This design was run with a modified .lib file in place of the original IHP SG13G2 PDK's. Gate delays, capacitances and power were changed (see the excerpt below), so these are not the results of the original IHP SG13G2. The PDK's .lef, .gds and wire RC files are unchanged.

--- config.mk ---
export PLATFORM = ihp-sg13g2
export DESIGN_NAME = bip_program_loader
export DESIGN_NICKNAME = d
export VERILOG_FILES = /design/src/rtl/bip_program_loader.sv
export SDC_FILE = /design/constraint.sdc
export NUM_CORES = 1
export LEC_CHECK = 0
export BUFFER_PORTS_ARGS = -buffer_cell sg13g2_buf_2
export CAP_MARGIN = 20
export CORE_MARGIN = 22
export CORE_UTILIZATION = 47
export CTS_BUF_LIST = sg13g2_buf_4 sg13g2_buf_8 sg13g2_buf_16
export CTS_CLUSTER_DIAMETER = 60
export DETAILED_ROUTE_END_ITERATION = 6
export GPL_ROUTABILITY_DRIVEN = 0
export HOLD_SLACK_MARGIN = 0.1
export LIB_FILES = /design/modified/sg13g2_stdcell_typ_1p20V_25C.lib
export PLACE_DENSITY = 0.75
export SLEW_MARGIN = 30
export SYNTH_ARGS = -nofsm -noshare
export SYNTH_HDL_FRONTEND = slang
export SYNTH_SLANG_ARGS = --single-unit
--- constraint.sdc ---
create_clock -name clock_i -period 1.3 [get_ports clock_i]
set_input_delay 0.195 -clock clock_i [delete_from_list [all_inputs] [get_ports clock_i]]
set_output_delay 0.195 -clock clock_i [all_outputs]
set_load 0.02 [all_outputs]
--- src/rtl/bip_program_loader.sv ---
// bip_program_loader: packs opcode/operand pairs into BIP-2 instruction words,
// writes them to program memory from address 0, appends an HLT word and
// then releases the CPU.
//
// Ports:
//   clock_i, reset_i              clock, asynchronous active-high reset
//   start_i                       pulse that begins a load session
//   valid_i, last_i               source handshake and end-of-program flag
//   opcode_i, operand_i           instruction fields from the source
//   ready_o                       loader accepts a word this cycle
//   wr_en_o, wr_addr_o, wr_data_o program memory write port
//   cpu_hold_o                    CPU held in reset while high
//   done_o                        load complete, CPU released
//   err_o                         sticky illegal-opcode / truncation flag
//   count_o                       user words written in this session
module bip_program_loader #(
   parameter int OPCODE_WIDTH  = 5,
   parameter int OPERAND_WIDTH = 11,
   parameter int ADDR_WIDTH    = 11,
   parameter int PROG_DEPTH    = 2048,
   parameter logic [OPCODE_WIDTH-1:0] MAX_OPCODE = 5'b01110
) (
   input  logic                                  clock_i,
   input  logic                                  reset_i,
   input  logic                                  start_i,
   input  logic                                  valid_i,
   input  logic                                  last_i,
   input  logic [OPCODE_WIDTH-1:0]               opcode_i,
   input  logic [OPERAND_WIDTH-1:0]              operand_i,
   output logic                                  ready_o,
   output logic                                  wr_en_o,
   output logic [ADDR_WIDTH-1:0]                 wr_addr_o,
   output logic [OPCODE_WIDTH+OPERAND_WIDTH-1:0] wr_data_o,
   output logic                                  cpu_hold_o,
   output logic                                  done_o,
   output logic                                  err_o,
   output logic [ADDR_WIDTH-1:0]                 count_o
);

   localparam int DW = OPCODE_WIDTH + OPERAND_WIDTH;

   // The top address is reserved for the HLT terminator, so the stream is
   // cut once a user word lands at PROG_DEPTH-2.
   localparam logic [ADDR_WIDTH-1:0] LAST_USER = ADDR_WIDTH'(PROG_DEPTH - 2);
   localparam logic [ADDR_WIDTH-1:0] ONE       = ADDR_WIDTH'(1);

   typedef enum logic [1:0] {
      S_IDLE,
      S_LOAD,
      S_FINISH,
      S_DONE
   } state_t;

   state_t                  state_q, state_d;
   logic                    ready_q, ready_d;
   logic                    wr_en_q, wr_en_d;
   logic [ADDR_WIDTH-1:0]   wr_addr_q, wr_addr_d;
   logic [DW-1:0]           wr_data_q, wr_data_d;
   logic                    hold_q, hold_d;
   logic                    done_q, done_d;
   logic                    err_q, err_d;
   logic [ADDR_WIDTH-1:0]   count_q, count_d;

   logic accept;
   logic legal;

   assign accept = valid_i && ready_q;
   assign legal  = (opcode_i <= MAX_OPCODE);

   always_ff @(posedge clock_i or posedge reset_i) begin
      if (reset_i) begin
         state_q   <= S_IDLE;
         ready_q   <= 1'b0;
         wr_en_q   <= 1'b0;
         wr_addr_q <= '0;
         wr_data_q <= '0;
         hold_q    <= 1'b1;
         done_q    <= 1'b0;
         err_q     <= 1'b0;
         count_q   <= '0;
      end else begin
         state_q   <= state_d;
         ready_q   <= ready_d;
         wr_en_q   <= wr_en_d;
         wr_addr_q <= wr_addr_d;
         wr_data_q <= wr_data_d;
         hold_q    <= hold_d;
         done_q    <= done_d;
         err_q     <= err_d;
         count_q   <= count_d;
      end
   end

   always_comb begin
      state_d   = state_q;
      ready_d   = ready_q;
      wr_en_d   = 1'b0;
      wr_addr_d = wr_addr_q;
      wr_data_d = wr_data_q;
      hold_d    = hold_q;
      done_d    = done_q;
      err_d     = err_q;
      count_d   = count_q;

      unique case (state_q)
         S_IDLE: begin
            hold_d = 1'b1;
            if (start_i) begin
               state_d = S_LOAD;
               ready_d = 1'b1;
               count_d = '0;
               err_d   = 1'b0;
            end
         end

         S_LOAD: begin
            if (accept) begin
               if (legal) begin
                  wr_en_d   = 1'b1;
                  wr_addr_d = count_q;
                  wr_data_d = {opcode_i, operand_i};
                  count_d   = count_q + ONE;
                  if (!last_i && count_q == LAST_USER) begin
                     err_d   = 1'b1;
                     state_d = S_FINISH;
                     ready_d = 1'b0;
                  end
               end else begin
                  err_d = 1'b1;
               end
               if (last_i) begin
                  state_d = S_FINISH;
                  ready_d = 1'b0;
               end
            end
         end

         S_FINISH: begin
            // HLT terminator: opcode 0, operand 0.
            wr_en_d   = 1'b1;
            wr_addr_d = count_q;
            wr_data_d = '0;
            state_d   = S_DONE;
         end

         S_DONE: begin
            hold_d = 1'b0;
            done_d = 1'b1;
            if (start_i) begin
               state_d = S_LOAD;
               ready_d = 1'b1;
               hold_d  = 1'b1;
               done_d  = 1'b0;
               count_d = '0;
               err_d   = 1'b0;
            end
         end

         default: begin
            state_d = S_IDLE;
         end
      endcase
   end

   assign ready_o    = ready_q;
   assign wr_en_o    = wr_en_q;
   assign wr_addr_o  = wr_addr_q;
   assign wr_data_o  = wr_data_q;
   assign cpu_hold_o = hold_q;
   assign done_o     = done_q;
   assign err_o      = err_q;
   assign count_o    = count_q;

endmodule
--- ihp-sg13g2_excerpts/config.mk ---
# From ihp-sg13g2/config.mk (excerpt)
# The design's config.mk overrides what is set with ?=.
export DONT_USE_CELLS += \
sg13g2_lgcp_1 \
sg13g2_sighold \
sg13g2_slgcp_1 \
sg13g2_dfrbp_2
export CORE_MARGIN ?= 17.5
export PLACE_DENSITY ?= 0.65
export MIN_ROUTING_LAYER    ?= Metal2
export MAX_ROUTING_LAYER    ?= Metal5
--- ihp-sg13g2_excerpts/tech.lef ---
# From ihp-sg13g2/lef/sg13g2_tech.lef (excerpt)
LAYER Metal2
  TYPE ROUTING ;
  DIRECTION VERTICAL ;
  PITCH 0.48 ;
  WIDTH 0.20 ;
END Metal2
LAYER Metal3
  TYPE ROUTING ;
  DIRECTION HORIZONTAL ;
  PITCH 0.42 ;
  WIDTH 0.20 ;
END Metal3
LAYER Metal4
  TYPE ROUTING ;
  DIRECTION VERTICAL ;
  PITCH 0.48 ;
  WIDTH 0.20 ;
END Metal4
LAYER Metal5
  TYPE ROUTING ;
  DIRECTION HORIZONTAL ;
  PITCH 0.42 ;
  WIDTH 0.20 ;
END Metal5
# From ihp-sg13g2/lef/sg13g2_stdcell.lef (excerpt)
SITE CoreSite
  CLASS CORE ;
  SIZE 0.48 BY 3.78 ;
END CoreSite
--- ihp-sg13g2_excerpts/setRC.tcl ---
# From ihp-sg13g2/setRC.tcl (excerpt)
# Resistance in kohm and capacitance in pF, per um of wire. Final timing uses extracted values instead.
set_layer_rc -layer Metal2 -resistance 2.53519E-03 -capacitance 1.69121E-04
set_layer_rc -layer Metal3 -resistance 1.54329E-03 -capacitance 1.82832E-04
set_layer_rc -layer Metal4 -resistance 6.31424E-04 -capacitance 1.66454E-04
set_layer_rc -layer Metal5 -resistance 6.84051E-04 -capacitance 8.57431E-05
set_wire_rc -signal -resistance 2.07259E-03 -capacitance 1.73072E-04
set_wire_rc -clock -resistance 2.48603E-03 -capacitance 1.44812E-04
--- ihp-sg13g2_excerpts/modified/cells.lib ---
/* modified .lib: these are not the original PDK's values */
/* Excerpt of the modified library that the flow read. Cells: for some kinds of gate, the type with
   the most total area after synthesis (run 1). It also covers part of the worst setup path after
   synthesis (run 1). Some of that path's arcs have their delay table, with only the index points
   near the path's slews and loads. Of an arc's conditions, only those that set its delay on the
   path are kept. Further tables are examples, with their first few index points only. Everything
   else is left out. */
/* /design/modified/sg13g2_stdcell_typ_1p20V_25C.lib (modified) */
library (sg13g2_stdcell_typ_1p20V_25C) {
  delay_model : table_lookup;
  capacitive_load_unit (1,pf);
  leakage_power_unit : "1pW";
  time_unit : "1ns";
  voltage_unit : "1V";
  nom_voltage : 1.2;
  power_lut_template (POWER_7x7ds1) {
    variable_1 : input_transition_time;
    variable_2 : total_output_net_capacitance;
  }
  lu_table_template (TIMING_DELAY_7x7ds1) {
    variable_1 : input_net_transition;
    variable_2 : total_output_net_capacitance;
  }
  power_lut_template (passive_POWER_7x1ds1) {
    variable_1 : input_transition_time;
  }
  cell (sg13g2_a21oi_1) {
    area : 9.072;
    cell_leakage_power : 83.5682;
    pin (Y) {
      direction : "output";
      function : "!((A1*A2)+B1)";
      timing () {
        related_pin : "A1";
        timing_sense : negative_unate;
        timing_type : combinational;
        cell_rise (TIMING_DELAY_7x7ds1) {
          index_1 ("0.0186, 0.0966, 0.174");
          index_2 ("0.001, 0.0234, 0.039");
          values ( \
            "0.0337753, 0.128666, 0.19349", \
            "0.0523064, 0.152037, 0.217166", \
            "0.0624504, 0.171685, 0.237643" \
          );
        }
      }
    }
    pin (A1) {
      direction : "input";
      capacitance : 0.00364684;
    }
    pin (A2) {
      direction : "input";
      capacitance : 0.00368988;
    }
    pin (B1) {
      direction : "input";
      capacitance : 0.00348273;
    }
  }
  cell (sg13g2_and2_1) {
    area : 9.072;
    cell_leakage_power : 89.4465;
    pin (X) {
      direction : "output";
      function : "(A*B)";
      timing () {
        related_pin : "A";
        timing_sense : positive_unate;
        timing_type : combinational;
        cell_rise (TIMING_DELAY_7x7ds1) {
          index_1 ("0.0186, 0.0966");
          index_2 ("0.001, 0.0234");
          values ( \
            "0.0497231, 0.101311", \
            "0.0738654, 0.126184" \
          );
        }
      }
    }
    pin (A) {
      direction : "input";
      capacitance : 0.00292394;
    }
    pin (B) {
      direction : "input";
      capacitance : 0.00291654;
    }
  }
  cell (sg13g2_buf_8) {
    area : 23.5872;
    cell_leakage_power : 353.272;
    pin (X) {
      direction : "output";
      function : "A";
      timing () {
        related_pin : "A";
        timing_sense : positive_unate;
        timing_type : combinational;
        cell_rise (TIMING_DELAY_7x7ds1) {
          index_1 ("0.0186, 0.0966, 0.174, 0.3294");
          index_2 ("0.001, 0.1872");
          values ( \
            "0.0681619, 0.157027", \
            "0.114288, 0.204588", \
            "0.144297, 0.236992", \
            "0.18769, 0.28583" \
          );
        }
      }
    }
    pin (A) {
      direction : "input";
      capacitance : 0.0125917;
    }
  }
  cell (sg13g2_dfrbpq_1) {
    area : 48.9888;
    cell_leakage_power : 362.466;
    pin (Q) {
      direction : "output";
      function : "IQ";
      timing () {
        related_pin : "CLK";
        timing_sense : non_unate;
        timing_type : rising_edge;
        cell_rise (TIMING_DELAY_7x7ds1) {
          index_1 ("0.0186, 0.0966, 0.174");
          index_2 ("0.001, 0.0234, 0.039");
          values ( \
            "0.137555, 0.194969, 0.233087", \
            "0.170617, 0.228538, 0.266758", \
            "0.193206, 0.25102, 0.28923" \
          );
        }
      }
    }
    pin (CLK) {
      direction : "input";
      capacitance : 0.00426531;
      internal_power () {
        rise_power (passive_POWER_7x1ds1) {
          index_1 ("0.0186, 0.0966");
          values ( \
            "0.0082851, 0.00799537" \
          );
        }
      }
    }
    pin (D) {
      direction : "input";
      capacitance : 0.00218621;
    }
    pin (RESET_B) {
      direction : "input";
      capacitance : 0.00783346;
    }
    ff (IQ,IQN) {
      clear : "RESET_B'";
      clocked_on : "CLK";
      next_state : "D";
    }
  }
  cell (sg13g2_inv_1) {
    area : 5.4432;
    cell_leakage_power : 27.0914;
    pin (Y) {
      direction : "output";
      function : "!(A)";
      timing () {
        related_pin : "A";
        timing_sense : negative_unate;
        timing_type : combinational;
        cell_rise (TIMING_DELAY_7x7ds1) {
          index_1 ("0.0186, 0.0966");
          index_2 ("0.001, 0.0234, 0.039");
          values ( \
            "0.0152179, 0.0628237, 0.0948214", \
            "0.0294767, 0.0942605, 0.127533" \
          );
        }
      }
    }
    pin (A) {
      direction : "input";
      capacitance : 0.0029248;
    }
  }
  cell (sg13g2_mux2_1) {
    area : 18.144;
    cell_leakage_power : 184.754;
    pin (X) {
      direction : "output";
      function : "(!S*A0)+(S*A1)";
      timing () {
        related_pin : "S";
        timing_sense : negative_unate;
        timing_type : combinational;
        when : "(A0 * !A1)";
        cell_fall (TIMING_DELAY_7x7ds1) {
          index_1 ("0.0186, 0.0966");
          index_2 ("0.001, 0.0234");
          values ( \
            "0.167714, 0.247668", \
            "0.20811, 0.287976" \
          );
        }
      }
      internal_power () {
        related_pin : "S";
        rise_power (POWER_7x7ds1) {
          index_1 ("0.0186, 0.0966, 0.174");
          index_2 ("0.001, 0.0234");
          values ( \
            "0.00671681, 0.00699845", \
            "0.00664922, 0.00691658", \
            "0.00662613, 0.0068411" \
          );
        }
      }
    }
    pin (A0) {
      direction : "input";
      capacitance : 0.00364252;
    }
    pin (A1) {
      direction : "input";
      capacitance : 0.00377884;
    }
    pin (S) {
      direction : "input";
      capacitance : 0.00661591;
    }
  }
  cell (sg13g2_nand2_1) {
    area : 7.2576;
    cell_leakage_power : 60.9342;
    pin (Y) {
      direction : "output";
      function : "!(A*B)";
      internal_power () {
        related_pin : "B";
        rise_power (POWER_7x7ds1) {
          index_1 ("0.0186, 0.0966");
          index_2 ("0.001, 0.0234, 0.039");
          values ( \
            "0.00189897, 0.0020426, 0.00201857", \
            "0.00175046, 0.00191008, 0.00191514" \
          );
        }
      }
    }
    pin (A) {
      direction : "input";
      capacitance : 0.00363627;
    }
    pin (B) {
      direction : "input";
      capacitance : 0.00375243;
    }
  }
  cell (sg13g2_nand2_2) {
    area : 10.8864;
    pin (Y) {
      direction : "output";
      function : "!(A*B)";
      timing () {
        related_pin : "B";
        timing_sense : negative_unate;
        timing_type : combinational;
        cell_rise (TIMING_DELAY_7x7ds1) {
          index_1 ("0.174, 0.3294");
          index_2 ("0.001, 0.0468");
          values ( \
            "0.0501835, 0.137798", \
            "0.0636813, 0.182294" \
          );
        }
      }
    }
    pin (A) {
      direction : "input";
      capacitance : 0.00704544;
    }
    pin (B) {
      direction : "input";
      capacitance : 0.00719854;
    }
  }
  cell (sg13g2_nand4_1) {
    area : 10.8864;
    pin (Y) {
      direction : "output";
      function : "!(A*B*C*D)";
      timing () {
        related_pin : "D";
        timing_sense : negative_unate;
        timing_type : combinational;
        cell_fall (TIMING_DELAY_7x7ds1) {
          index_1 ("0.0186, 0.0966");
          index_2 ("0.001, 0.0234");
          values ( \
            "0.0680242, 0.21393", \
            "0.0892111, 0.237788" \
          );
        }
      }
    }
    pin (A) {
      direction : "input";
      capacitance : 0.0036175;
    }
    pin (B) {
      direction : "input";
      capacitance : 0.00379303;
    }
    pin (C) {
      direction : "input";
      capacitance : 0.00381663;
    }
    pin (D) {
      direction : "input";
      capacitance : 0.00377917;
    }
  }
  cell (sg13g2_nor2_1) {
    area : 7.2576;
    cell_leakage_power : 32.3402;
    pin (Y) {
      direction : "output";
      function : "!(A+B)";
    }
    pin (A) {
      direction : "input";
      capacitance : 0.00370963;
    }
    pin (B) {
      direction : "input";
      capacitance : 0.00356125;
    }
  }
  cell (sg13g2_nor2_2) {
    area : 10.8864;
    pin (Y) {
      direction : "output";
      function : "!(A+B)";
      timing () {
        related_pin : "B";
        timing_sense : negative_unate;
        timing_type : combinational;
        cell_rise (TIMING_DELAY_7x7ds1) {
          index_1 ("0.0186, 0.0966");
          index_2 ("0.001, 0.0234, 0.039");
          values ( \
            "0.027023, 0.086406, 0.126128", \
            "0.0448789, 0.115921, 0.156535" \
          );
        }
      }
    }
    pin (A) {
      direction : "input";
      capacitance : 0.00708005;
    }
    pin (B) {
      direction : "input";
      capacitance : 0.00683727;
    }
  }
  cell (sg13g2_o21ai_1) {
    area : 9.072;
    cell_leakage_power : 63.32;
    pin (Y) {
      direction : "output";
      function : "!((A1+A2)*B1)";
      timing () {
        related_pin : "A1";
        timing_sense : negative_unate;
        timing_type : combinational;
        cell_rise (TIMING_DELAY_7x7ds1) {
          index_1 ("0.0186, 0.0966, 0.174");
          index_2 ("0.001, 0.0234");
          values ( \
            "0.0494627, 0.165484", \
            "0.0705577, 0.189464", \
            "0.0842742, 0.209986" \
          );
        }
      }
    }
    pin (A1) {
      direction : "input";
      capacitance : 0.00360756;
    }
    pin (A2) {
      direction : "input";
      capacitance : 0.00357444;
    }
    pin (B1) {
      direction : "input";
      capacitance : 0.0034343;
    }
  }
  cell (sg13g2_or4_1) {
    area : 14.5152;
    cell_leakage_power : 83.153;
    pin (X) {
      direction : "output";
      function : "(A+B+C+D)";
      timing () {
        related_pin : "A";
        timing_sense : positive_unate;
        timing_type : combinational;
        cell_rise (TIMING_DELAY_7x7ds1) {
          index_1 ("0.0186, 0.0966");
          index_2 ("0.001, 0.0234");
          values ( \
            "0.0533645, 0.108381", \
            "0.0873977, 0.142293" \
          );
        }
      }
    }
    pin (A) {
      direction : "input";
      capacitance : 0.00274312;
    }
    pin (B) {
      direction : "input";
      capacitance : 0.00264698;
    }
    pin (C) {
      direction : "input";
      capacitance : 0.00261225;
    }
    pin (D) {
      direction : "input";
      capacitance : 0.00252523;
    }
  }
  cell (sg13g2_xnor2_1) {
    area : 14.5152;
    cell_leakage_power : 114.913;
    pin (Y) {
      direction : "output";
      function : "!(A^B)";
      timing () {
        related_pin : "A";
        timing_sense : non_unate;
        timing_type : combinational;
        cell_rise (TIMING_DELAY_7x7ds1) {
          index_1 ("0.0186, 0.0966");
          index_2 ("0.001, 0.0234");
          values ( \
            "0.0620116, 0.212513", \
            "0.0934091, 0.249185" \
          );
        }
      }
    }
    pin (A) {
      direction : "input";
      capacitance : 0.0062964;
    }
    pin (B) {
      direction : "input";
      capacitance : 0.00569891;
    }
  }
}
The following results are with the modified .lib, not the original.
* Word-level counts from Yosys, hierarchy flattened
Cells that the tools add are included. W data, S select, Z words.
Word-level totals: flip-flop bits (word level) 45, bits of input ports 21, output and inout port bits 43, word-level logic and storage cells 67
Operators by class: $add $sub $neg 1, order comparisons 1, equality and inequality tests 10, muxes and demuxes 33, reductions and logical operators 13
Operator list (number):
- $mux W11 | 5
- $pmux W11 S2 | 2
- $mux W16 | 2
- $pmux W16 S2 | 1
- $mux W1 | 13
- $reduce_and A4 Y1 | 3
- $add A11 B1 Y11 const B | 1
- $eq A11 B11 Y1 const B | 1
- $mux W2 | 5
- $ne A3 B3 Y1 const B | 3
- $pmux W1 S2 | 4
- $pmux W2 S3 | 1
- $reduce_bool A2 Y1 | 3
- $le A5 B4 Y1 const B | 1
- $reduce_and A5 Y1 | 1
- $eq A2 B2 Y1 const B | 2
- $ne A2 B2 Y1 const B | 2
- $reduce_and A3 Y1 | 1
- $eq A2 B1 Y1 const B | 1
- $logic_and A1 B1 Y1 | 2
- $logic_not A2 Y1 | 1
- $ne A2 B1 Y1 const B | 1
- $reduce_or A2 Y1 | 1
- $logic_not A1 Y1 | 1

* Longest topological paths before layout
Gate-level depths: netlist (run 1).
depth after elaboration 7, mapped depth 7, gate-level depth less buffers 5

* Least setup slack after synthesis (run 1)
No wires, ideal clock.
path kind input-to-reg, start point input opcode_i[0], end point register wr_addr_q[0], in the netlist wr_addr_o[0], setup time 0.111 ns, data arrival time 1.021 ns, data required time 1.189 ns, path slack 0.168 ns, stages 6, buffers on the path 1, cell sequence nand4_1 nand2_2 nor2_2 nor2_2 buf_8 mux2_1
Between the ends: cells in the longest elaborated chain, start to end 3
Ends and longest elaborated chain:
- start: declaration | line 28 | input logic [OPCODE_WIDTH-1:0] opcode_i,
- $le A5 B4 Y1 | line 68 | assign legal = (opcode_i <= MAX_OPCODE);
- $ne A2 B2 Y1 (no source line)
- $reduce_and A3 Y1 (no source line)
- end signal: assignment | line 85 | wr_addr_q <= wr_addr_d;
- end: declaration | line 57 | logic [ADDR_WIDTH-1:0] wr_addr_q, wr_addr_d;
Every way passes these cells. A chain may end at the register's enable or synchronous reset.

* Worst setup path after layout (run 1)
start point register state_q[0], end point register wr_data_q[5], in the netlist wr_data_o[5]
Between the ends: cells in the longest elaborated chain, start to end 3, elaborated cells between the ends (all ways) 7, those cells by class eq/ne (4); mux (1); reduce/logical (2)
Ends and longest elaborated chain:
- start: declaration | line 54 | state_t state_q, state_d;
- start signal: assignment | line 82 | state_q <= state_d;
- $eq A2 B1 Y1 or $eq A2 B2 Y1 (tied branches) | line 105 | unique case (state_q)
- $ne A2 B2 Y1 (no source line) or $reduce_bool A2 Y1 (tied branches)
- $reduce_and A3 Y1 (no source line)
- end signal: assignment | line 86 | wr_data_q <= wr_data_d;
- end: declaration | line 58 | logic [DW-1:0] wr_data_q, wr_data_d;
Parallel ways exist; a longest one is shown, timed or not.

* The excerpt's cells in the synthesized netlist (run 1)
Cells by type:
- dfrbpq_1 | number 45, area 2204.5 um2
- nand2_1 | number 42, area 304.8 um2
- mux2_1 | number 12, area 217.7 um2
- a21oi_1 | number 19, area 172.4 um2
- o21ai_1 | number 12, area 108.9 um2
- xnor2_1 | number 5, area 72.6 um2
- nor2_1 | number 9, area 65.3 um2
- and2_1 | number 5, area 45.4 um2
- inv_1 | number 8, area 43.5 um2
- or4_1 | number 3, area 43.5 um2
- nand4_1 | number 3, area 32.7 um2
- buf_8 | number 1, area 23.6 um2
- nand2_2 | number 2, area 21.8 um2
- nor2_2 | number 2, area 21.8 um2
- other types (14) | number 29, area 304.7 um2
- total | number 197, area 3683.2 um2

* Worst setup path after synthesis (run 1), arc by arc
No wires, ideal clock.
Launch: path kind input-to-reg, arrival at the input port 0.1950 ns
Arc by arc:
- nand4_1 | timing arc D to Y, edge in and out rise to fall, input slew 0.0000 ns, output load 0.0179 pF, arc delay 0.1723 ns, arrival at the output 0.3673 ns
- nand2_2 | timing arc B to Y, edge in and out fall to rise, input slew 0.1851 ns, output load 0.0207 pF, arc delay 0.0898 ns, arrival at the output 0.4572 ns
- nor2_2 | timing arc A to Y, edge in and out rise to fall, input slew 0.0689 ns, output load 0.0387 pF, arc delay 0.0846 ns, arrival at the output 0.5418 ns
- nor2_2 | timing arc B to Y, edge in and out fall to rise, input slew 0.0676 ns, output load 0.0328 pF, arc delay 0.1293 ns, arrival at the output 0.6711 ns
- buf_8 | timing arc A to X, edge in and out rise to rise, input slew 0.1340 ns, output load 0.0594 pF, arc delay 0.1575 ns, arrival at the output 0.8285 ns
- mux2_1 | timing arc S to X, edge in and out rise to fall, input slew 0.0574 ns, output load 0.0022 pF, arc delay 0.1921 ns, arrival at the output 1.0206 ns
At the end point: data arrival time 1.0206 ns, data required time 1.1890 ns, path slack 0.1684 ns

The following results are with the modified .lib, not the original.
==> impl_results.md, run 1 <==
* Die width at roughly 130 µm
* Total power at between 0.004 and 0.005 W
* Top fanout value on the critical path at 8
* Critical Path AT at 1.41 ns
* Total gr overflow at 0
* Unrepaired setup endpoints after global routing: false
* Worst Min Path Start: last_i
* Post-CTS Setup Repair Bufs at 0
* Die area at roughly 0.018 mm²
* Site Rows at 23
* Synth area leader: dfrbpq_1
* Main synth FF type: dfrbpq_1
* DRT iter0 DRCs at 90
* Final Max Tran Viols at 0
* Fin. Hold Viols at 0
* Vias per cell at 5.52
* Max-fanout violation count at 0
* All-Layer GR Usage at 0.0613
* Clk sink count at 45
* Max clock buf depth at 2
* R2R cell count at 7
* Vias in the first global route at 1679
* Avg WL per Cell at 25.2 µm
* Post-layout net count at 321
* RR Endpoint: wr_data_o[5]
* Tap cell count at 0
* Final setup fails at 0
* Worst skew pair latency at about 0.33 ns
* Ports at 64
* Post-Syn Instances at roughly 200
* Pleak at approximately 130 nW
* Top cells by area, synth: dfrbpq_1 (60%), nand2_1 (8.3%), mux2_1 (5.9%), a21oi_1 (4.7%), o21ai_1 (3.0%)
* Depth of the CTS H-tree at 3
* First-pass GRT wire length at 11.6 mm
* DRC viols at 0
* P per Cell Area at 871 mW/mm²
* Initial antenna violation count at 0
* Largest net degree at the start of global routing at 9
* Fin crit share at 0.920
* RR Startpoint: state_q[0]
* Post-DP HPWL at 5.66 mm
* Crit path time final at 1.20 ns
* Yosys warnings at 1
* Critical Path Start Type: register
* Slew margin rel. at 0.859
* Top cell type's share of synthesized area at 0.599
* Worst Path Class, Setup: register to register
* Share of post-route cells with drive strength above 1 at 0.299
* Register bit total from synthesis at 45
* CTS tree: built
* Setup TNS at 0 ns
* Final wirelength at 7.58 mm
* Max Clk Rate at 0.836 GHz
* Commonest cells post-synth: dfrbpq_1 (45), nand2_1 (42), a21oi_1 (19)
* Initial core utilization at 0.480
* Post-Syn Nets at between 200 and 250
* Most frequent cell after synthesis: dfrbpq_1
* Distinct cells, synth at 28
* Placeable Area at 0.00768 mm²
* Area Growth Syn to Fin at 31.5%
* Status: complete, no violations
* Cells after DPL at 273
* DRT Pass-1 Iters at 4
* CTS buffer count at 9
* Max-cap violations at 0
* Clock Skew at 0.00855 ns
* Worst hold path type: primary input to register
* Seq/Total Area, Yosys at 0.599
* Worst Tran Pin Value at 0.353 ns
* Final ANT Viol Nets at 0
* Reg2Reg Setup Slack at 0.10 ns
* Post-Syn Area at about 0.0037 mm²
* Worst vdd ir at just under 7 mV
* Syn avg cell area at 18.7 µm²
* Final Hold Slack at between 0.1 and 0.15 ns
* Worst hold stages at 4
* Hold Path Sink: state_q[0]
* Total number of vias at 1663
* Clock-pin slew on the worst setup and hold paths at around 0.060 ns
* Setup crit end kind: register
* Critical path data required time at 1.51 ns
* I/O Buffers at 63
* Layout Cells excl Fill at 301
* Antenna Cells at 0
* Die Height at between 100 and 150 µm
* CTS root buffer: buf_4
==> critical path: stages, from the launching register on <==
cell      delay [ns]
dfrbpq_1        0.26
nor2b_2         0.18
nand2_2         0.08
nor2_2          0.07
buf_1           0.17
buf_2           0.21
nand2_1         0.07
a21oi_1         0.05
==> stage by stage <==
step / util / setup slack [ns] / instance area, µm²
4_1_cts: 0.630 / 0.0299 / 4840
3_3_place_gp: 0.574 / 0.100 / 4410
6_report: 0.631 / 0.103 / 4840
2_1_floorplan: - / 0.0474 / 3680
3_5_place_dp: 0.574 / 0.0467 / 4410
5_1_grt: 0.631 / 0.00673 / 4840
==> registers in the layout, indices dropped and copies added, names as in the netlist <==
signal,flops
wr_en_o,1
done_o,1
count_o,11
cpu_hold_o,1
ready_o,1
state_q,2
wr_data_o,16
wr_addr_o,11
err_o,1
==> metal layers <==
layer / routed length (µm) / global-route usage
Metal5: 0 / 0
Metal2: 4260 / 0.161
Metal4: 79 / 0
Metal3: 3250 / 0.0927
==> cell usage in the layout, fill, tap and decap left out, types with 4 or more instances in the layout <==
master         Yosys  layout
o21ai_1           12      12
xnor2_1            5       5
and2_1             5       5
buf_1              3      10
buf_8              1       4
nor2_1             9       9
buf_4              1      14
nand2_1           42      42
dfrbpq_1          45      45
dlygate4sd3_1      0      16
a21o_1             4       4
buf_2              1      66
mux2_1            12      12
a21oi_1           19      19
inv_1              8       8
==> power breakdown <==
group	switching, W	internal (W)
Clock	0.000408	0.000368
Sequential	0.000208	0.00183
Combinational	0.000800	0.000604
==> cells by family after synthesis <==
| kind of cell | share of synthesized area |
|---|---|
| AND/OR/NAND/NOR | 0.196 |
| flip-flops | 0.599 |
| buffers and inverters | 0.0305 |
| XOR/XNOR | 0.0197 |
| AO/OA/AOI/OAI | 0.0960 |
| multiplexers | 0.0591 |
==> timing repair <==
item	in CTS	in global routing
hold buffers	16	0
resized for setup	0	2
endpoints found under the setup margin	0	15
endpoints found under the hold margin	16	0
==> layout make-up <==
type / instances / area (µm²)
Inverter: 8 / 43.5
Timing Repair Buffer: 98 / 1060
Fill cell: 392 / 2830
Clock buffer: 12 / 174
Sequential cell: 45 / 2200
Multi-Input combinational cell: 138 / 1370
==> worst max path at each step <==
stage,start,slack [ns],cells after the start,end
floorplan,reset_i,0.05,1,count_o[0]
global placement,opcode_i[0],0.10,7,count_o[8]
detailed placement,state_q[0],0.05,7,wr_data_o[2]
CTS,state_q[0],0.03,7,wr_data_o[5]
global route,state_q[0],0.007,7,wr_data_o[5]
finish,state_q[0],0.10,7,wr_data_o[5]
No activity file was read; power rests on OpenSTA's default activity.
==> run 2, diff against run 1 <==
BUFFER_PORTS_ARGS = -buffer_cell sg13g2_buf_1   (was -buffer_cell sg13g2_buf_2)
PLACE_DENSITY = not set   (was 0.75)
PLACE_DENSITY_LB_ADDON = 0.1   (was not set)
The following results are with the modified .lib, not the original.
==> run 2 against run 1 <==
- die area unchanged
- sequential power about the same
- register-to-register slack improved by 0.03 ns
- final cell count increased by 0.66%
- setup slack improved by 0.032 ns
- critical path depth unchanged
- global-route usage increased by 0.15 points
- count of clock-buffer cells in the layout unchanged
- sequential cell count unchanged
- core utilization decreased by 1.6 points
- largest cell class unchanged
- largest power group unchanged
==> impl_results.md, run 2 (synthesized netlist as in run 1, its figures left out) <==
* DRT Pass-1 Iters at 4 (unchanged)
* I/O Buffers at 63 (unchanged)
* Critical path data required time at 1.52 ns (about the same)
* Clock power frac at 0.188 (+0.004)
* Fin crit share at 0.896 (-0.0243)
* Die width at 133 µm (unchanged)
* Clk sink count at 45 (unchanged)
* Top fanout value on the critical path at 8 (unchanged)
* Setup TNS at 0 ns (unchanged)
* Pint at 0.00269 W (-3.8%)
* Post-CTS Setup Repair Bufs at 0 (unchanged)
* Cell family with most CP delay: simple AND/OR/NAND/NOR gates
* Area Growth Syn to Fin at 28.3%
* Die Height at 133 µm (unchanged)
* Max-fanout violation count at 0 (unchanged)
* Final Max Tran Viols at 0 (unchanged)
* Worst hold path type: primary input to register
* Die area at 0.0176 mm² (unchanged)
* Antenna Cells at 0 (unchanged)
* P per Cell Area at 865 mW/mm² (-0.66%)
* Final setup fails at 0 (unchanged)
* Comb pwr share at 0.315 (-0.018)
* Placeable Area at 0.00768 mm² (unchanged)
* Reg power frac at 0.497 (+0.014)
* Worst skew pair latency at 0.33 ns (about the same)
* CTS buffer count at 9 (unchanged)
* Post-layout net count at 323 (+0.62%)
* Commonest cells after routing, fill and taps aside: buf_1 (76), dfrbpq_1 (45), nand2_1 (42), a21oi_1 (19), dlygate4sd3_1 (15)
* Tap cell count at 0 (unchanged)
* First-pass GRT wire length at 12.0 mm (+3.2%)
* Critical Path Start Type: register
* Max Clk Rate at 0.858 GHz (+2.7%)
* Final Core Density at 0.615 (-0.0156)
* Initial antenna violation count at 0 (unchanged)
* Reg area at 0.00220 mm² (unchanged)
* Final ANT Viol Nets at 0 (unchanged)
* Critical Path AT at 1.38 ns (-0.03 ns)
* All-Layer GR Usage at 0.0628 (+0.00150)
* DRT iter0 DRCs at 78 (-13%)
* Pleak at 130 nW (-0.89%)
* Depth of the CTS H-tree at 3 (unchanged)
* Max-cap violations at 0 (unchanged)
* Clock-pin slew on the worst setup and hold paths at 0.07 ns (about the same)
* Clock Skew at 0.00518 ns (-0.00338 ns)
* Place WS at 0.0837 ns (+0.0370 ns)
* Max reg flops at 16 (unchanged)
* Share of post-route cells with drive strength above 1 at 0.0891 (-0.210)
* Post-DP HPWL at 5.82 mm (+2.9%)
* Fillers at 427 (+8.9%)
* Site Rows at 23 (unchanged)
* Max incr delay on CP at 0.23 ns (-0.03 ns)
* Setup crit end kind: register
* WP buf/inv at 2 (unchanged)
* Final wirelength at 7.56 mm (-0.30%)
* Worst Path Class, Setup: register to register
* Worst vdd ir at 11.6 mV (+68%)
* CTS root buffer: buf_4
* Multi-input logic area at 0.00137 mm² (unchanged)
* Slowest CP cell: dfrbpq_1
* Largest net degree at the start of global routing at 9 (unchanged)
* Initial core utilization at 0.480 (unchanged)
* Ports at 64 (unchanged)
* Crit path time final at 1.16 ns (-0.0316 ns)
* Vias per cell at 5.58 (+1.0%)
* Commonest non-fill, non-tap cell in the layout: buf_1
* Max clock buf depth at 2 (unchanged)
* Total gr overflow at 0 (unchanged)
* Unrepaired setup endpoints after global routing: false
* Total number of vias at 1691 (+1.7%)
* Vias in the first global route at 1809 (+7.7%)
* Sw Pwr at 0.00139 W (-1.7%)
* CTS tree: built
* DRC viols at 0 (unchanged)
* Critical Path, Cell by Cell: nor2b_2 > nand2_2 > nor2_2 > buf_1 > buf_2 > nand2_1 > a21oi_1
* Status: complete, no violations
* Fin. Hold Viols at 0 (unchanged)
* Avg WL per Cell at 25.0 µm (-0.96%)
* Worst Tran Pin Value at 0.398 ns (+0.0446 ns)
* Final WS setup at 0.135 ns (+0.0316 ns)
* Sw frac at 0.341 (+0.00474)
* Slew margin rel. at 0.841 (-0.0178)
-- run 2: layout make-up --
cell class                 instances  share of cell area
clock buffer                      12              0.0369
timing repair buffer             100               0.198
sequential                        45               0.467
inverter                           8             0.00922
multi-input combinational        138               0.289
-- run 2: path summary, 6_finish.rpt --
| check | cells past startpoint | slack, ns | end | from |
|---|---|---|---|---|
| worst max-delay path | 7 | 0.14 | wr_data_o[9] | state_q[0] |
| worst min-delay path | 4 | 0.13 | err_o | last_i |
| worst max register to register | 7 | 0.14 | wr_data_o[9] | state_q[0] |
| worst min register to register | 1 | 0.24 | wr_data_o[15] | wr_data_o[15] |
| max in group asynchronous | 3 | 0.65 | wr_data_o[10] | reset_i |
| min in group asynchronous | 2 | 0.17 | wr_addr_o[1] | reset_i |
-- run 2: timing repair --
item	in CTS	in global routing
resized for setup	0	2
endpoints found under the hold margin	15	0
hold buffers	15	0
setup endpoints to repair	0	15
-- run 2: per-stage QoR --
stage	cell area (µm²)	total power, W	std cells	hold slack (ns)
CTS	4720	0.00413	303	0.112
detailed placement	4300	0.00333	276	0.229
global route	4720	0.00433	303	0.110
global placement	4300	0.00332	276	0.229
finish	4720	0.00409	303	0.129
floorplan	3680	0.00286	197	0.262
-- run 2: routing by layer --
metal   track usage  vias to the layer above  wire length, µm
Metal4            0                        0               55
Metal3       0.0927                       19             3280
Metal5            0                        -                0
Metal1            -                      915                -
Metal2        0.168                      757             4220
-- run 2: worst min-delay path, stage by stage --
cell     delay (ns)
buf_1          0.08
nor2_1         0.04
nor2_1         0.05
o21ai_1        0.05
-- run 2: power by group through the flow --
stage                     Combinational, W  Sequential, W  Clock (W)
after floorplan                   0.000624        0.00223          0
after global placement             0.00126        0.00206          0
after detailed placement           0.00127        0.00207          0
after CTS                          0.00130        0.00203   0.000793
after global routing               0.00142        0.00207   0.000842
final                              0.00129        0.00203   0.000769
==> run 3, diff against run 2 <==
SETUP_SLACK_MARGIN = 0.4   (was not set)
The following results are with the modified .lib, not the original.
==> run 3 against run 2 <==
- setup slack better by 0.10 ns
- clock power is 5.6% higher
- final area is 24% higher
- first-iteration DRC count is 27% higher
- die area stayed put
- combinational power is 69% higher
==> impl_results.md, run 3 (synthesized netlist as in run 1, its figures left out) <==
* Critical Path Start Type: register
* Reg2Reg Setup Slack at 0.24 ns (+0.10 ns)
* CTS buffer count at 9 (unchanged)
* Max reg flops at 16 (unchanged)
* Total power at 0.00505 W (+24%)
* Clock Skew at 0.00935 ns (+0.00417 ns)
* Worst hold path type: primary input to register
* Avg WL per Cell at 25.7 µm (+3.1%)
* Vias per cell at 5.51 (-1.2%)
* Max clock buf depth at 2 (unchanged)
* Worst Path Class, Setup: register to register
* Area Growth Syn to Fin at 58.4%
* Post-layout net count at 370 (+15%)
* Antenna Cells at 0 (unchanged)
* Die Height at 133 µm (unchanged)
* Total number of vias at 1946 (+15%)
* Initial antenna violation count at 0 (unchanged)
* Final setup fails at 0 (unchanged)
* CTS root buffer: buf_4
* All-Layer GR Usage at 0.0679 (+0.00515)
* R2R cell count at 6 (-1)
* I/O Buffers at 63 (unchanged)
* Die area at 0.0176 mm² (unchanged)
* Total gr overflow at 0 (unchanged)
* Slew margin rel. at 0.845 (+0.00345)
* DRT Pass-1 Iters at 4 (unchanged)
* First-pass GRT wire length at 13.2 mm (+10%)
* DRT iter0 DRCs at 99 (+27%)
* Critical path data required time at 1.52 ns (about the same)
* CTS tree: built
* Initial core utilization at 0.480 (unchanged)
* Fillers at 324 (-24%)
* Final WS setup at 0.236 ns (+0.101 ns)
* Site Rows at 23 (unchanged)
* Final instance area at 0.00584 mm² (+24%)
* CP endpoint: count_o[6]
* Worst Tran Pin Value at 0.389 ns (-0.00866 ns)
* Top fanout value on the critical path at 5 (-3)
* Commonest non-fill, non-tap cell in the layout: buf_1
* Max-fanout violation count at 0 (unchanged)
* DP Area at 0.00435 mm² (+1.1%)
* RR Endpoint: count_o[6]
* GRT Metal4 Usage at 0 (unchanged)
* Unrepaired setup endpoints after global routing: true
* Commonest cells after routing, fill and taps aside: buf_1 (72), nand2_2 (32), dfrbpq_1 (30), buf_2 (28), buf_8 (25)
* GRT busiest layer: Metal2
* P per Cell Area at 866 mW/mm² (+0.13%)
* Largest net degree at the start of global routing at 9 (unchanged)
* Placeable Area at 0.00768 mm² (unchanged)
* Crit path time final at 1.06 ns (-0.101 ns)
* Status: complete, no violations
* Die width at 133 µm (unchanged)
* Place WS at -0.000349 ns (-0.0841 ns)
* Final Max Tran Viols at 0 (unchanged)
* Critical Path AT at 1.29 ns (-0.09 ns)
* Worst vdd ir at 10.5 mV (-9.1%)
* Post-DP HPWL at 5.94 mm (+2.0%)
* Worst skew pair latency at 0.32 ns (about the same)
* Worst setup path start: state_q[1]
* Worst hold stages at 4 (unchanged)
* Final ANT Viol Nets at 0 (unchanged)
* Ports at 64 (unchanged)
* Pleak at 104 nW (-20%)
* Fin. Hold Viols at 0 (unchanged)
* Final Core Density at 0.760 (+0.145)
* DRC viols at 0 (unchanged)
* Routing usage on Metal3 at 0.103 (+0.0103)
* Clk sink count at 45 (unchanged)
* Max Clk Rate at 0.939 GHz (+9.4%)
* Share of post-route cells with drive strength above 1 at 0.405 (+0.316)
* Depth of the CTS H-tree at 3 (unchanged)
* RR Startpoint: state_q[1]
* Setup crit end kind: register
* Metal2 Usage GRT at 0.178 (+0.0102)
* Final Hold Slack at 0.137 ns (+0.00757 ns)
* Vias in the first global route at 1993 (+10%)
* Max-cap violations at 0 (unchanged)
* Tap cell count at 0 (unchanged)
* Fin crit share at 0.819 (-0.0774)
* Clock-pin slew on the worst setup and hold paths at 0.07 ns (about the same)
* Final wirelength at 9.09 mm (+20%)
-- run 3: cell count changes in the layout (fill, tap and decap cells not counted), moves of 3 or more --
cell / previous run / this run
a21oi_1: 19 / 5
a21oi_2: 0 / 14
buf_1: 76 / 72
buf_2: 5 / 28
buf_4: 12 / 15
buf_8: 4 / 25
dfrbpq_1: 45 / 30
dfrbpq_2: 0 / 15
nand2_1: 42 / 12
nand2_2: 2 / 32
-- run 3: through the flow --
step | TNS [ns] | std cells
2_1_floorplan | 0 | 197
3_3_place_gp | 0 | 279
3_5_place_dp | -0.000349 | 279
4_1_cts | 0 | 332
5_1_grt | 0 | 353
6_report | 0 | 353
-- run 3: how the worst min path moves through the flow --
stage | from | end | slack, ns
after CTS | last_i | err_o | 0.11
after global routing | last_i | err_o | 0.13
after detailed placement | wr_data_o[15] | wr_data_o[15] | 0.23
final | last_i | state_q[0] | 0.14
after floorplan | start_i | done_o | 0.26
after global placement | wr_data_o[15] | wr_data_o[15] | 0.23
-- run 3: power breakdown --
group          switching (W)  total, W  internal [W]
clock               0.000435  0.000812      0.000377
combinational        0.00108   0.00218       0.00109
sequential          0.000220   0.00206       0.00184
total                0.00174   0.00505       0.00331
-- run 3: critical path, stage by stage (launching register included) --
cell      delay, ns
dfrbpq_2       0.21
xnor2_1        0.14
a22oi_1        0.14
buf_1          0.14
nor4_2         0.15
xnor2_1        0.14
nor2_1         0.04
-- run 3: metal layers --
metal,up-vias,wire (µm)
Metal1,1013,-
Metal2,892,5190
Metal3,35,3630
Metal4,6,229
Metal5,-,33
-- run 3: what timing repair did --
action | 4_1_cts | 5_1_grt
resized for setup | 84 | 58
hold endpoints to repair | 15 | 1
hold buffers | 15 | 2
pin swaps | 34 | 27
endpoints found under the setup margin | 50 | 75
setup buffers | 23 | 19
-- run 3: cell type report --
class	instances	area [µm²]	area share
clock buffers	12	174	0.0299
inverters	8	45.4	0.00777
flip-flops and latches	45	2230	0.382
clock inverters	3	16.3	0.00280
repair buffers	147	1780	0.305
multi-input cells	138	1590	0.272
